===== src/rtl/tl_pkg.sv =====
// rtl/tl_pkg.sv - shared phase encoding and light decoding for the intersection sequencer
//
// Purpose : phase enum, light constants and the phase-to-lights mapping.
// Ports   : none (package).

package tl_pkg;

  typedef enum logic [2:0] {
    PH_NS_GREEN  = 3'd0,
    PH_NS_YELLOW = 3'd1,
    PH_ALLRED_A  = 3'd2,  // clearance after EW, precedes NS green
    PH_EW_GREEN  = 3'd3,
    PH_EW_YELLOW = 3'd4,
    PH_ALLRED_B  = 3'd5,  // clearance after NS, precedes EW green
    PH_FLASH     = 3'd6
  } phase_e;

  localparam logic [2:0] TL_RED = 3'b100;
  localparam logic [2:0] TL_YEL = 3'b010;
  localparam logic [2:0] TL_GRN = 3'b001;
  localparam logic [2:0] TL_OFF = 3'b000;

  // Returns {tl_3, tl_2, tl_1, tl_0}. Approaches 0/2 are NS, 1/3 are EW.
  function automatic logic [11:0] phase_lights(input phase_e ph, input logic blink);
    logic [2:0] ns;
    logic [2:0] ew;
    ns = TL_RED;
    ew = TL_RED;
    case (ph)
      PH_NS_GREEN:  ns = TL_GRN;
      PH_NS_YELLOW: ns = TL_YEL;
      PH_EW_GREEN:  ew = TL_GRN;
      PH_EW_YELLOW: ew = TL_YEL;
      PH_FLASH: begin
        ns = blink ? TL_YEL : TL_OFF;
        ew = blink ? TL_YEL : TL_OFF;
      end
      default: begin
        ns = TL_RED;
        ew = TL_RED;
      end
    endcase
    return {ew, ns, ew, ns};
  endfunction

endpackage


===== src/rtl/tl_tick_gen.sv =====
// rtl/tl_tick_gen.sv - one-second tick prescaler
//
// Purpose : counts 0..CLK_HZ-1 and pulses tick_o for one cycle while the count is CLK_HZ-1.
// Ports   : clk_i  - system clock
//           rst_i  - asynchronous active-high reset
//           tick_o - registered one-cycle pulse, once every CLK_HZ cycles

module tl_tick_gen #(
  parameter int CLK_HZ = 50_000_000
) (
  input  logic clk_i,
  input  logic rst_i,
  output logic tick_o
);

  localparam int CW = (CLK_HZ > 1) ? $clog2(CLK_HZ) : 1;
  localparam logic [CW-1:0] LAST = CW'(CLK_HZ - 1);

  logic [CW-1:0] cnt_q;
  logic [CW-1:0] cnt_d;
  logic          tick_q;

  always_comb begin
    cnt_d = (cnt_q == LAST) ? '0 : cnt_q + CW'(1);
  end

  // tick is registered from the next count so it coincides with count == LAST.
  always_ff @(posedge clk_i or posedge rst_i) begin
    if (rst_i) begin
      cnt_q  <= '0;
      tick_q <= 1'b0;
    end else begin
      cnt_q  <= cnt_d;
      tick_q <= (cnt_d == LAST);
    end
  end

  assign tick_o = tick_q;

endmodule


===== src/rtl/tl_phase_sequencer.sv =====
// rtl/tl_phase_sequencer.sv - six-phase traffic-light sequencer with demand rest and flash mode
//
// Purpose : steps the signal plan once per second tick, drives the four approach lights
//           and a BCD countdown of the seconds left in the current phase.
// Ports   : clk_clk     - system clock
//           reset_reset - asynchronous active-high reset (forces all-red immediately)
//           flash_mode  - maintenance request, level
//           req[3:0]    - per-approach vehicle demand, level
//           tl_0..tl_3  - lights {red, yellow, green} for approaches 0..3
//           phase       - current phase code
//           remain_bcd  - seconds remaining, two BCD digits
//           tick        - one-cycle pulse per second

module tl_phase_sequencer
  import tl_pkg::*;
#(
  parameter int CLK_HZ   = 50_000_000,
  parameter int GREEN_S  = 20,
  parameter int YELLOW_S = 3,
  parameter int ALLRED_S = 1
) (
  input  logic       clk_clk,
  input  logic       reset_reset,
  input  logic       flash_mode,
  input  logic [3:0] req,
  output logic [2:0] tl_0,
  output logic [2:0] tl_1,
  output logic [2:0] tl_2,
  output logic [2:0] tl_3,
  output logic [2:0] phase,
  output logic [7:0] remain_bcd,
  output logic       tick
);

  localparam logic [6:0] GREEN_D  = 7'(GREEN_S);
  localparam logic [6:0] YELLOW_D = 7'(YELLOW_S);
  localparam logic [6:0] ALLRED_D = 7'(ALLRED_S);

  // Repeated subtraction is enough for a 7-bit value; at most 12 tens fit.
  function automatic logic [7:0] bin2bcd(input logic [6:0] v);
    logic [3:0] tens;
    logic [6:0] rest;
    tens = 4'd0;
    rest = v;
    for (int i = 0; i < 12; i++) begin
      if (rest >= 7'd10) begin
        rest = rest - 7'd10;
        tens = tens + 4'd1;
      end
    end
    return {tens, rest[3:0]};
  endfunction

  logic       tick_w;
  phase_e     phase_q,  phase_d;
  logic [6:0] remain_q, remain_d;
  logic       blink_q,  blink_d;
  logic [11:0] lights_q;
  logic [7:0] bcd_q;
  logic       expire;
  logic       ns_cross;
  logic       ew_cross;

  tl_tick_gen #(
    .CLK_HZ (CLK_HZ)
  ) u_tick_gen (
    .clk_i  (clk_clk),
    .rst_i  (reset_reset),
    .tick_o (tick_w)
  );

  assign ns_cross = req[1] | req[3];
  assign ew_cross = req[0] | req[2];
  // <= rather than == so a stray zero can never stall a timed phase.
  assign expire   = (remain_q <= 7'd1);

  always_comb begin
    phase_d  = phase_q;
    remain_d = remain_q;
    blink_d  = blink_q;
    if (tick_w) begin
      case (phase_q)
        PH_NS_GREEN: begin
          // Flash request cuts green short; otherwise rest in green until cross demand.
          if (flash_mode || (expire && ns_cross)) begin
            phase_d  = PH_NS_YELLOW;
            remain_d = YELLOW_D;
          end else if (expire) begin
            remain_d = GREEN_D;
          end else begin
            remain_d = remain_q - 7'd1;
          end
        end
        PH_NS_YELLOW: begin
          if (expire) begin
            phase_d  = PH_ALLRED_B;
            remain_d = ALLRED_D;
          end else begin
            remain_d = remain_q - 7'd1;
          end
        end
        PH_ALLRED_B: begin
          if (expire && flash_mode) begin
            phase_d  = PH_FLASH;
            remain_d = 7'd0;
            blink_d  = 1'b1;
          end else if (expire) begin
            phase_d  = PH_EW_GREEN;
            remain_d = GREEN_D;
          end else begin
            remain_d = remain_q - 7'd1;
          end
        end
        PH_EW_GREEN: begin
          if (flash_mode || (expire && ew_cross)) begin
            phase_d  = PH_EW_YELLOW;
            remain_d = YELLOW_D;
          end else if (expire) begin
            remain_d = GREEN_D;
          end else begin
            remain_d = remain_q - 7'd1;
          end
        end
        PH_EW_YELLOW: begin
          if (expire) begin
            phase_d  = PH_ALLRED_A;
            remain_d = ALLRED_D;
          end else begin
            remain_d = remain_q - 7'd1;
          end
        end
        PH_ALLRED_A: begin
          if (expire && flash_mode) begin
            phase_d  = PH_FLASH;
            remain_d = 7'd0;
            blink_d  = 1'b1;
          end else if (expire) begin
            phase_d  = PH_NS_GREEN;
            remain_d = GREEN_D;
          end else begin
            remain_d = remain_q - 7'd1;
          end
        end
        PH_FLASH: begin
          if (!flash_mode) begin
            phase_d  = PH_ALLRED_A;
            remain_d = ALLRED_D;
          end else begin
            blink_d  = ~blink_q;
          end
        end
        default: begin
          phase_d  = PH_ALLRED_A;
          remain_d = ALLRED_D;
        end
      endcase
    end
  end

  // Lights and BCD are registered from next-state so they change on the same edge as phase.
  always_ff @(posedge clk_clk or posedge reset_reset) begin
    if (reset_reset) begin
      phase_q  <= PH_ALLRED_A;
      remain_q <= ALLRED_D;
      blink_q  <= 1'b1;
      lights_q <= {TL_RED, TL_RED, TL_RED, TL_RED};
      bcd_q    <= bin2bcd(ALLRED_D);
    end else begin
      phase_q  <= phase_d;
      remain_q <= remain_d;
      blink_q  <= blink_d;
      lights_q <= phase_lights(phase_d, blink_d);
      bcd_q    <= bin2bcd(remain_d);
    end
  end

  assign tl_0       = lights_q[2:0];
  assign tl_1       = lights_q[5:3];
  assign tl_2       = lights_q[8:6];
  assign tl_3       = lights_q[11:9];
  assign phase      = phase_q;
  assign remain_bcd = bcd_q;
  assign tick       = tick_w;

endmodule


===== config.mk =====
export PLATFORM = ihp-sg13g2
export DESIGN_NAME = tl_phase_sequencer
export DESIGN_NICKNAME = d
export VERILOG_FILES = /design/src/rtl/tl_pkg.sv /design/src/rtl/tl_tick_gen.sv /design/src/rtl/tl_phase_sequencer.sv
export SDC_FILE = /design/constraint.sdc
export NUM_CORES = 1
export LEC_CHECK = 0
export ABC_AREA = 1
export BUFFER_PORTS_ARGS = -buffer_cell sg13g2_buf_2
export CAP_MARGIN = 20
export CORE_AREA = 17 17 123 126
export CTS_CLUSTER_SIZE = 8
export DETAILED_ROUTE_END_ITERATION = 10
export DIE_AREA = 0 0 140 143
export GPL_TIMING_DRIVEN = 0
export HOLD_SLACK_MARGIN = 0.02
export PLACE_DENSITY_LB_ADDON = 0.1
export SLEW_MARGIN = 10
export SYNTH_ARGS = -nofsm -noshare
export SYNTH_HDL_FRONTEND = slang
export SYNTH_SLANG_ARGS = --single-unit

===== constraint.sdc =====
create_clock -name clk_clk -period 7.5 [get_ports clk_clk]
set_clock_uncertainty 0.05 [all_clocks]
set_input_delay 1.875 -clock clk_clk [delete_from_list [all_inputs] [get_ports clk_clk]]
set_output_delay 1.875 -clock clk_clk [all_outputs]
set_load 0.01 [all_outputs]

==> flow_metrics.env, run 1 <==
export IMPL_cts_path_max_buffers=2
export IMPL_synth_seq_cells=51
export IMPL_dp_hpwl_mm=8.374
export IMPL_routed_via_density=5.458
export IMPL_num_fill_cells=575
export IMPL_startpoint="req[3]"
export IMPL_grt_use_total_pct=7.424
export IMPL_grt_pass1_wl_mm=17.73
export IMPL_port_buffers=30
export IMPL_critPathMaxFanout=8
export IMPL_status="finished, final reports clean"
export IMPL_cpPeakStageDelay_ns=0.17
export IMPL_cts_root_buf="buf_4"
export IMPL_final_max_slew_viol_count=0
export IMPL_grt_start_max_net_pins=9
export IMPL_final_layout_size_suffix_gt1_share_pct=19.97
export IMPL_ys_seq_area_share_pct=37.37
export IMPL_postRouteAntennaNets=0
export IMPL_yosys_top_cells_area="dfrbpq_1, inv_1, nand2_1, nor2_1, nand2_2"
export IMPL_multiInputGateArea_um2=3516
export IMPL_die_width_um=140
export IMPL_first_global_vias=3309
export IMPL_die_h_um=143
export IMPL_synth_ff_type="dfrbpq_1"
export IMPL_yosys_warnings=1
export IMPL_drt_iter0_drc=188
export IMPL_drc=0
export IMPL_synthToLayoutAreaGrowth_pct=16.96
export IMPL_num_rows=28
export IMPL_overflow=0
export IMPL_netlist_cell_type_count=31
export IMPL_synth_most_common_cell="inv_1"
export IMPL_start_kind="input pin"
export IMPL_crit_slowest_cell="xor2_1"
export IMPL_antenna_found_initial=0
export IMPL_syn_num_nets=542
export IMPL_clk_pin_slew_ns=0.05
export IMPL_min_path_type="reg2reg"
export IMPL_ff2ff_path_depth=68
export IMPL_cts_sinks=51
export IMPL_synth_common_cells="inv_1, nand2_1, nor2_1"
export IMPL_crit_top_cell="nand2_2"
export IMPL_reg2reg_from="phase[2]$_DFF_PP0_"
export IMPL_ios=31
export IMPL_syn_cell_area_um2=6686
export IMPL_gp_congestion=0.4484
export IMPL_wirelength_mm=11.51
export IMPL_core_region_area_um2=11180
export IMPL_min_path_cells=1
export IMPL_initial_core_util_pct=59.82
export IMPL_num_antenna_cells=0
export IMPL_wl_per_cell_um=17.41
export IMPL_route_vias_total=3608
export IMPL_fmax_mhz=134.6
export IMPL_synth_top_area_share_pct=37.37
export IMPL_cts_tree="done"
export IMPL_yosysTopAreaCell="dfrbpq_1"
export IMPL_final_nets=665
export IMPL_first_pass_iters=5
export IMPL_hold_violations=0
export IMPL_hold_end="u_tick_gen.cnt_q[1]$_DFF_PP0_"
export IMPL_max_cap_violations=0
export IMPL_crit_type="in2reg"
export IMPL_synth_cells=535
export IMPL_min_delay_start="u_tick_gen.cnt_q[0]$_DFF_PP0_"
export IMPL_die_area_um2=20020
export IMPL_reg2reg_slack_ns=1.25
export IMPL_cts_inserted_buffers=9
export IMPL_syn_area_per_cell_um2=12.50
export IMPL_slew_headroom_pct=88.35
export IMPL_crit_required_ns=7.56
export IMPL_nWellTaps=0
export IMPL_cp_arrival_ns=7.49
export IMPL_register_area_um2=2498
export IMPL_drv_fanout=0
export IMPL_min_period_ns=7.429
export IMPL_worst_pin_slew_ns=0.2921
export IMPL_fin_crit_sh_pct=99.05
export IMPL_rr_endpoint="remain_bcd[1]$_DFF_PP0_"
export IMPL_rsz0062_at_grt="true"
export IMPL_htree_levels=3
export IMPL_tns_ns=0
export IMPL_finalSetupViolations=0
export IMPL_critPathCaptureType="flip-flop"
export IMPL_clk_latency_ns=0.23
==> per-stage QoR <==
step                      cell area [µm²]  instances  utilization [%]  hold slack [ns]  worst slack (ns)
final                                7820        661            69.97           0.2279           0.07149
after global routing                 7820        661            69.97           0.2436           -0.4130
after CTS                            7265        599            65.00           0.2328           0.01058
after detailed placement             7038        576            62.97           0.2256           -0.5178
after global placement               6958        565            62.26           0.2172           -0.3584
after floorplan                      6686        535                -           0.2069            0.4508
==> final cells by class <==
type,count,share of cell area (%)
multi-input cells,365,44.97
clock buffers,9,1.671
flip-flops and latches,51,31.95
clock inverters,5,0.3480
repair buffers,112,11.60
plain buffers,12,1.740
inverters,107,7.726
==> how the worst max path moves through the flow <==
stage / slack, ns / to
finish: 0.07 / remain_bcd[1]$_DFF_PP0_
global route: -0.41 / remain_bcd[1]$_DFF_PP0_
CTS: 0.01 / remain_bcd[1]$_DFF_PP0_
detailed placement: -0.52 / remain_bcd[1]$_DFF_PP0_
global placement: -0.36 / remain_bcd[1]$_DFF_PP0_
floorplan: 0.45 / remain_bcd[1]$_DFF_PP0_
==> cells in the final DEF, fill, tap and decap left out, drive strengths merged <==
master  count
inv       112
xnor2      16
a221oi      1
or2         2
nand4      14
nand3      42
nor4        8
buf       133
a21oi      41
and3        1
nor2b      10
a21o        5
nand3b      2
or4         1
nand2b     10
nand2     101
nor2       64
and2        3
xor2        6
nor3       15
dfrbpq     51
a22oi       3
o21ai      20
==> routing by layer <==
layer / share of wire, % / global-route usage [%] / wire length [µm]
Metal4: 4.4 / 0 / 508
Metal2: 57 / 20.13 / 6564
Metal5: 0 / 0 / 0
Metal3: 39 / 10.83 / 4435
==> sequential cells by signal, summed over array words and instances (netlist names) <==
signal / flops
u_tick_gen.cnt_q: 26
lights_q: 6
remain_q: 6
remain_bcd: 8
phase: 3
u_tick_gen.tick_o: 1
blink_q: 1
==> repair_timing <==
| action | CTS | global route |
|---|---|---|
| pin swaps | 3 | 35 |
| gates resized for setup | 0 | 22 |
| setup buffers | 9 | 62 |
| hold buffers | 0 | 0 |
| endpoints found under the setup margin | 6 | 6 |
==> logic make-up after synthesis <==
logic type	after synthesis	synth area share, %
and+or+nand+nor	273	36.12
buffers and inverters	119	10.99
AOI/OAI and AO/OA	70	10.74
DFF	51	37.37
xor gates and xnor gates	22	4.776
==> worst max-delay path: cells and delay by family <==
kind	cells	cell delay [ns]
simple gates	53	4.51
compound gates	3	0.27
xor+xnor	1	0.17
buf+inv	7	0.67
Power of run 1 is not shown: default switching activity piles up to over one toggle a cycle in this logic, so the estimate is an artifact.
==> run 2, diff against run 1 <==
--- a/config.mk
+++ b/config.mk
@@ -8,10 +8,12 @@
 export ABC_AREA = 1
 export BUFFER_PORTS_ARGS = -buffer_cell sg13g2_buf_2
 export CAP_MARGIN = 20
-export CORE_AREA = 17 17 123 126
+export CELL_PAD_IN_SITES_DETAIL_PLACEMENT = 1
+export CELL_PAD_IN_SITES_GLOBAL_PLACEMENT = 2
+export CORE_AREA = 17 17 151 154
 export CTS_CLUSTER_SIZE = 8
 export DETAILED_ROUTE_END_ITERATION = 10
-export DIE_AREA = 0 0 140 143
+export DIE_AREA = 0 0 168 171
 export GPL_TIMING_DRIVEN = 0
 export HOLD_SLACK_MARGIN = 0.02
 export PLACE_DENSITY_LB_ADDON = 0.1
==> run 2 against run 1 <==
- the run now ends with setup timing unresolved
- hold slack gained 0.0056 ns
- die area grew 43%
- utilization shrank 24 points
- critical path type unchanged
- clock-buffer cell count is the same
- register-to-register slack lost 0.28 ns
- maximum frequency shrank 3.6%
- worst setup slack lost 0.28 ns
- flip-flop and latch count is the same
- sequential share of layout area shrank 1.3 points
- wire length grew 27%
==> flow_metrics.env, run 2 (synthesized netlist as in run 1, its figures left out) <==
export IMPL_initial_core_util_pct=37.87
export IMPL_globalRoutemetal4Util_pct=0
export IMPL_finalSetupViolations=5
export IMPL_status="complete, but fails checks"
export IMPL_num_antenna_cells=0
export IMPL_antenna_found_initial=0
export IMPL_cpPeakStageDelay_ns=0.17
export IMPL_overflow=0
export IMPL_max_cap_violations=0
export IMPL_final_nets=710
export IMPL_nWellTaps=0
export IMPL_final_max_slew_viol_count=0
export IMPL_ff2ff_path_depth=71
export IMPL_postRouteAntennaNets=0
export IMPL_start_kind="input pin"
export IMPL_min_delay_start="u_tick_gen.cnt_q[0]$_DFF_PP0_"
export IMPL_reg2reg_slack_ns=0.97
export IMPL_die_width_um=168
export IMPL_crit_slowest_cell="nand3_1"
export IMPL_min_period_ns=7.710
export IMPL_crit_top_cell="buf_1"
export IMPL_port_buffers=30
export IMPL_grt_pass1_wl_mm=20.88
export IMPL_final_common_cell="buf_1"
export IMPL_wirelength_mm=14.57
export IMPL_first_global_vias=3644
export IMPL_cts_sinks=51
export IMPL_gr_max_usage_layer="Metal2"
export IMPL_die_area_um2=28730
export IMPL_num_fill_cells=1372
export IMPL_fin_crit_sh_pct=102.8
export IMPL_critPathCaptureType="flip-flop"
export IMPL_dp_hpwl_mm=10.17
export IMPL_crit_type="in2reg"
export IMPL_num_rows=35
export IMPL_grt_start_max_net_pins=9
export IMPL_violations="setup timing"
export IMPL_min_path_cells=1
export IMPL_ios=31
export IMPL_top_register="u_tick_gen.cnt_q"
export IMPL_die_h_um=171
export IMPL_routed_via_density=5.414
export IMPL_gp_congestion=0.4418
export IMPL_crit_required_ns=7.57
export IMPL_cts_inserted_buffers=9
export IMPL_use_metal2_pct=16.32
export IMPL_hold_end="u_tick_gen.cnt_q[0]$_DFF_PP0_"
export IMPL_largest_reg_flops=26
export IMPL_setup_ws_ns=-0.2096
export IMPL_post_route_util_pct=46.17
export IMPL_slew_headroom_pct=87.19
export IMPL_min_path_type="reg2reg"
export IMPL_final_layout_size_suffix_gt1_share_pct=18.41
export IMPL_critPathMaxFanout=8
export IMPL_clk_latency_ns=0.23
export IMPL_rsz0062_at_grt="true"
export IMPL_fmax_mhz=129.7
export IMPL_rr_endpoint="remain_bcd[4]$_DFF_PP0_"
export IMPL_hold_violations=0
export IMPL_route_vias_total=3822
export IMPL_clk_pin_slew_ns=0.05
export IMPL_drc=0
export IMPL_final_cell_mix="buf_1, inv_1, nand2_1"
export IMPL_synthToLayoutAreaGrowth_pct=21.90
export IMPL_worst_pin_slew_ns=0.3212
export IMPL_htree_levels=3
export IMPL_core_region_area_um2=17650
export IMPL_drt_iter0_drc=157
export IMPL_cts_root_buf="buf_4"
export IMPL_cts_path_max_buffers=2
export IMPL_wl_per_cell_um=20.64
export IMPL_first_pass_iters=4
export IMPL_drv_fanout=0
export IMPL_grt_use_total_pct=6.121
export IMPL_cp_arrival_ns=7.78
export IMPL_reg2reg_from="phase[2]$_DFF_PP0_"
export IMPL_grtUsagemetal3_pct=9.100
export IMPL_cts_tree="done"
run 2: worst max-delay path, delay by kind of cell:
| family | cells | cell delay, ns |
|---|---|---|
| compound gates | 5 | 0.44 |
| simple gates | 35 | 3.32 |
| buf+inv | 28 | 2.13 |
run 2: timing repair:
item | CTS | global route
gates cloned | 0 | 0
pin swaps | 9 | 48
gates resized for setup | 3 | 17
setup buffers | 9 | 109
hold buffers | 0 | 0
setup endpoints to repair | 6 | 6
run 2: how the worst max path moves through the flow:
| stage | startpoint | end | slack (ns) | cells past startpoint |
|---|---|---|---|---|
| floorplan | req[1] | remain_bcd[1]$_DFF_PP0_ | 0.45 | 53 |
| global placement | flash_mode | remain_bcd[1]$_DFF_PP0_ | -0.68 | 56 |
| finish | req[3] | remain_bcd[4]$_DFF_PP0_ | -0.21 | 68 |
| detailed placement | flash_mode | remain_bcd[1]$_DFF_PP0_ | -0.84 | 56 |
| global route | req[3] | remain_bcd[4]$_DFF_PP0_ | -0.78 | 64 |
| CTS | flash_mode | remain_bcd[1]$_DFF_PP0_ | -0.12 | 57 |
run 2: stage by stage:
stage	std cells	TNS (ns)	hold WS, ns	area, µm²	setup slack (ns)
finish	706	-0.3059	0.2335	8150	-0.2096
global route	706	-3.950	0.2542	8150	-0.7839
CTS	599	-0.3484	0.2385	7279	-0.1215
detailed placement	576	-4.662	0.2192	7038	-0.8376
global placement	565	-3.726	0.2198	6958	-0.6791
floorplan	535	0	0.2069	6686	0.4508
run 2: cell type report:
type	count	area, µm²	area share [%]
Clock buffer	9	130.6	1.603
Inverter	107	604.2	7.413
Timing Repair Buffer	157	1237	15.18
Multi-Input combinational cell	365	3516	43.14
Clock inverter	5	27.22	0.3339
Buffer	12	136.1	1.670
Sequential cell	51	2498	30.65
run 2: layer usage:
metal / routed length (µm) / up-vias
Metal5: 0 / -
Metal4: 293 / 0
Metal3: 5773 / 46
Metal2: 8506 / 1711
Metal1: - / 2065
Power of run 2 is left out for the same reason.
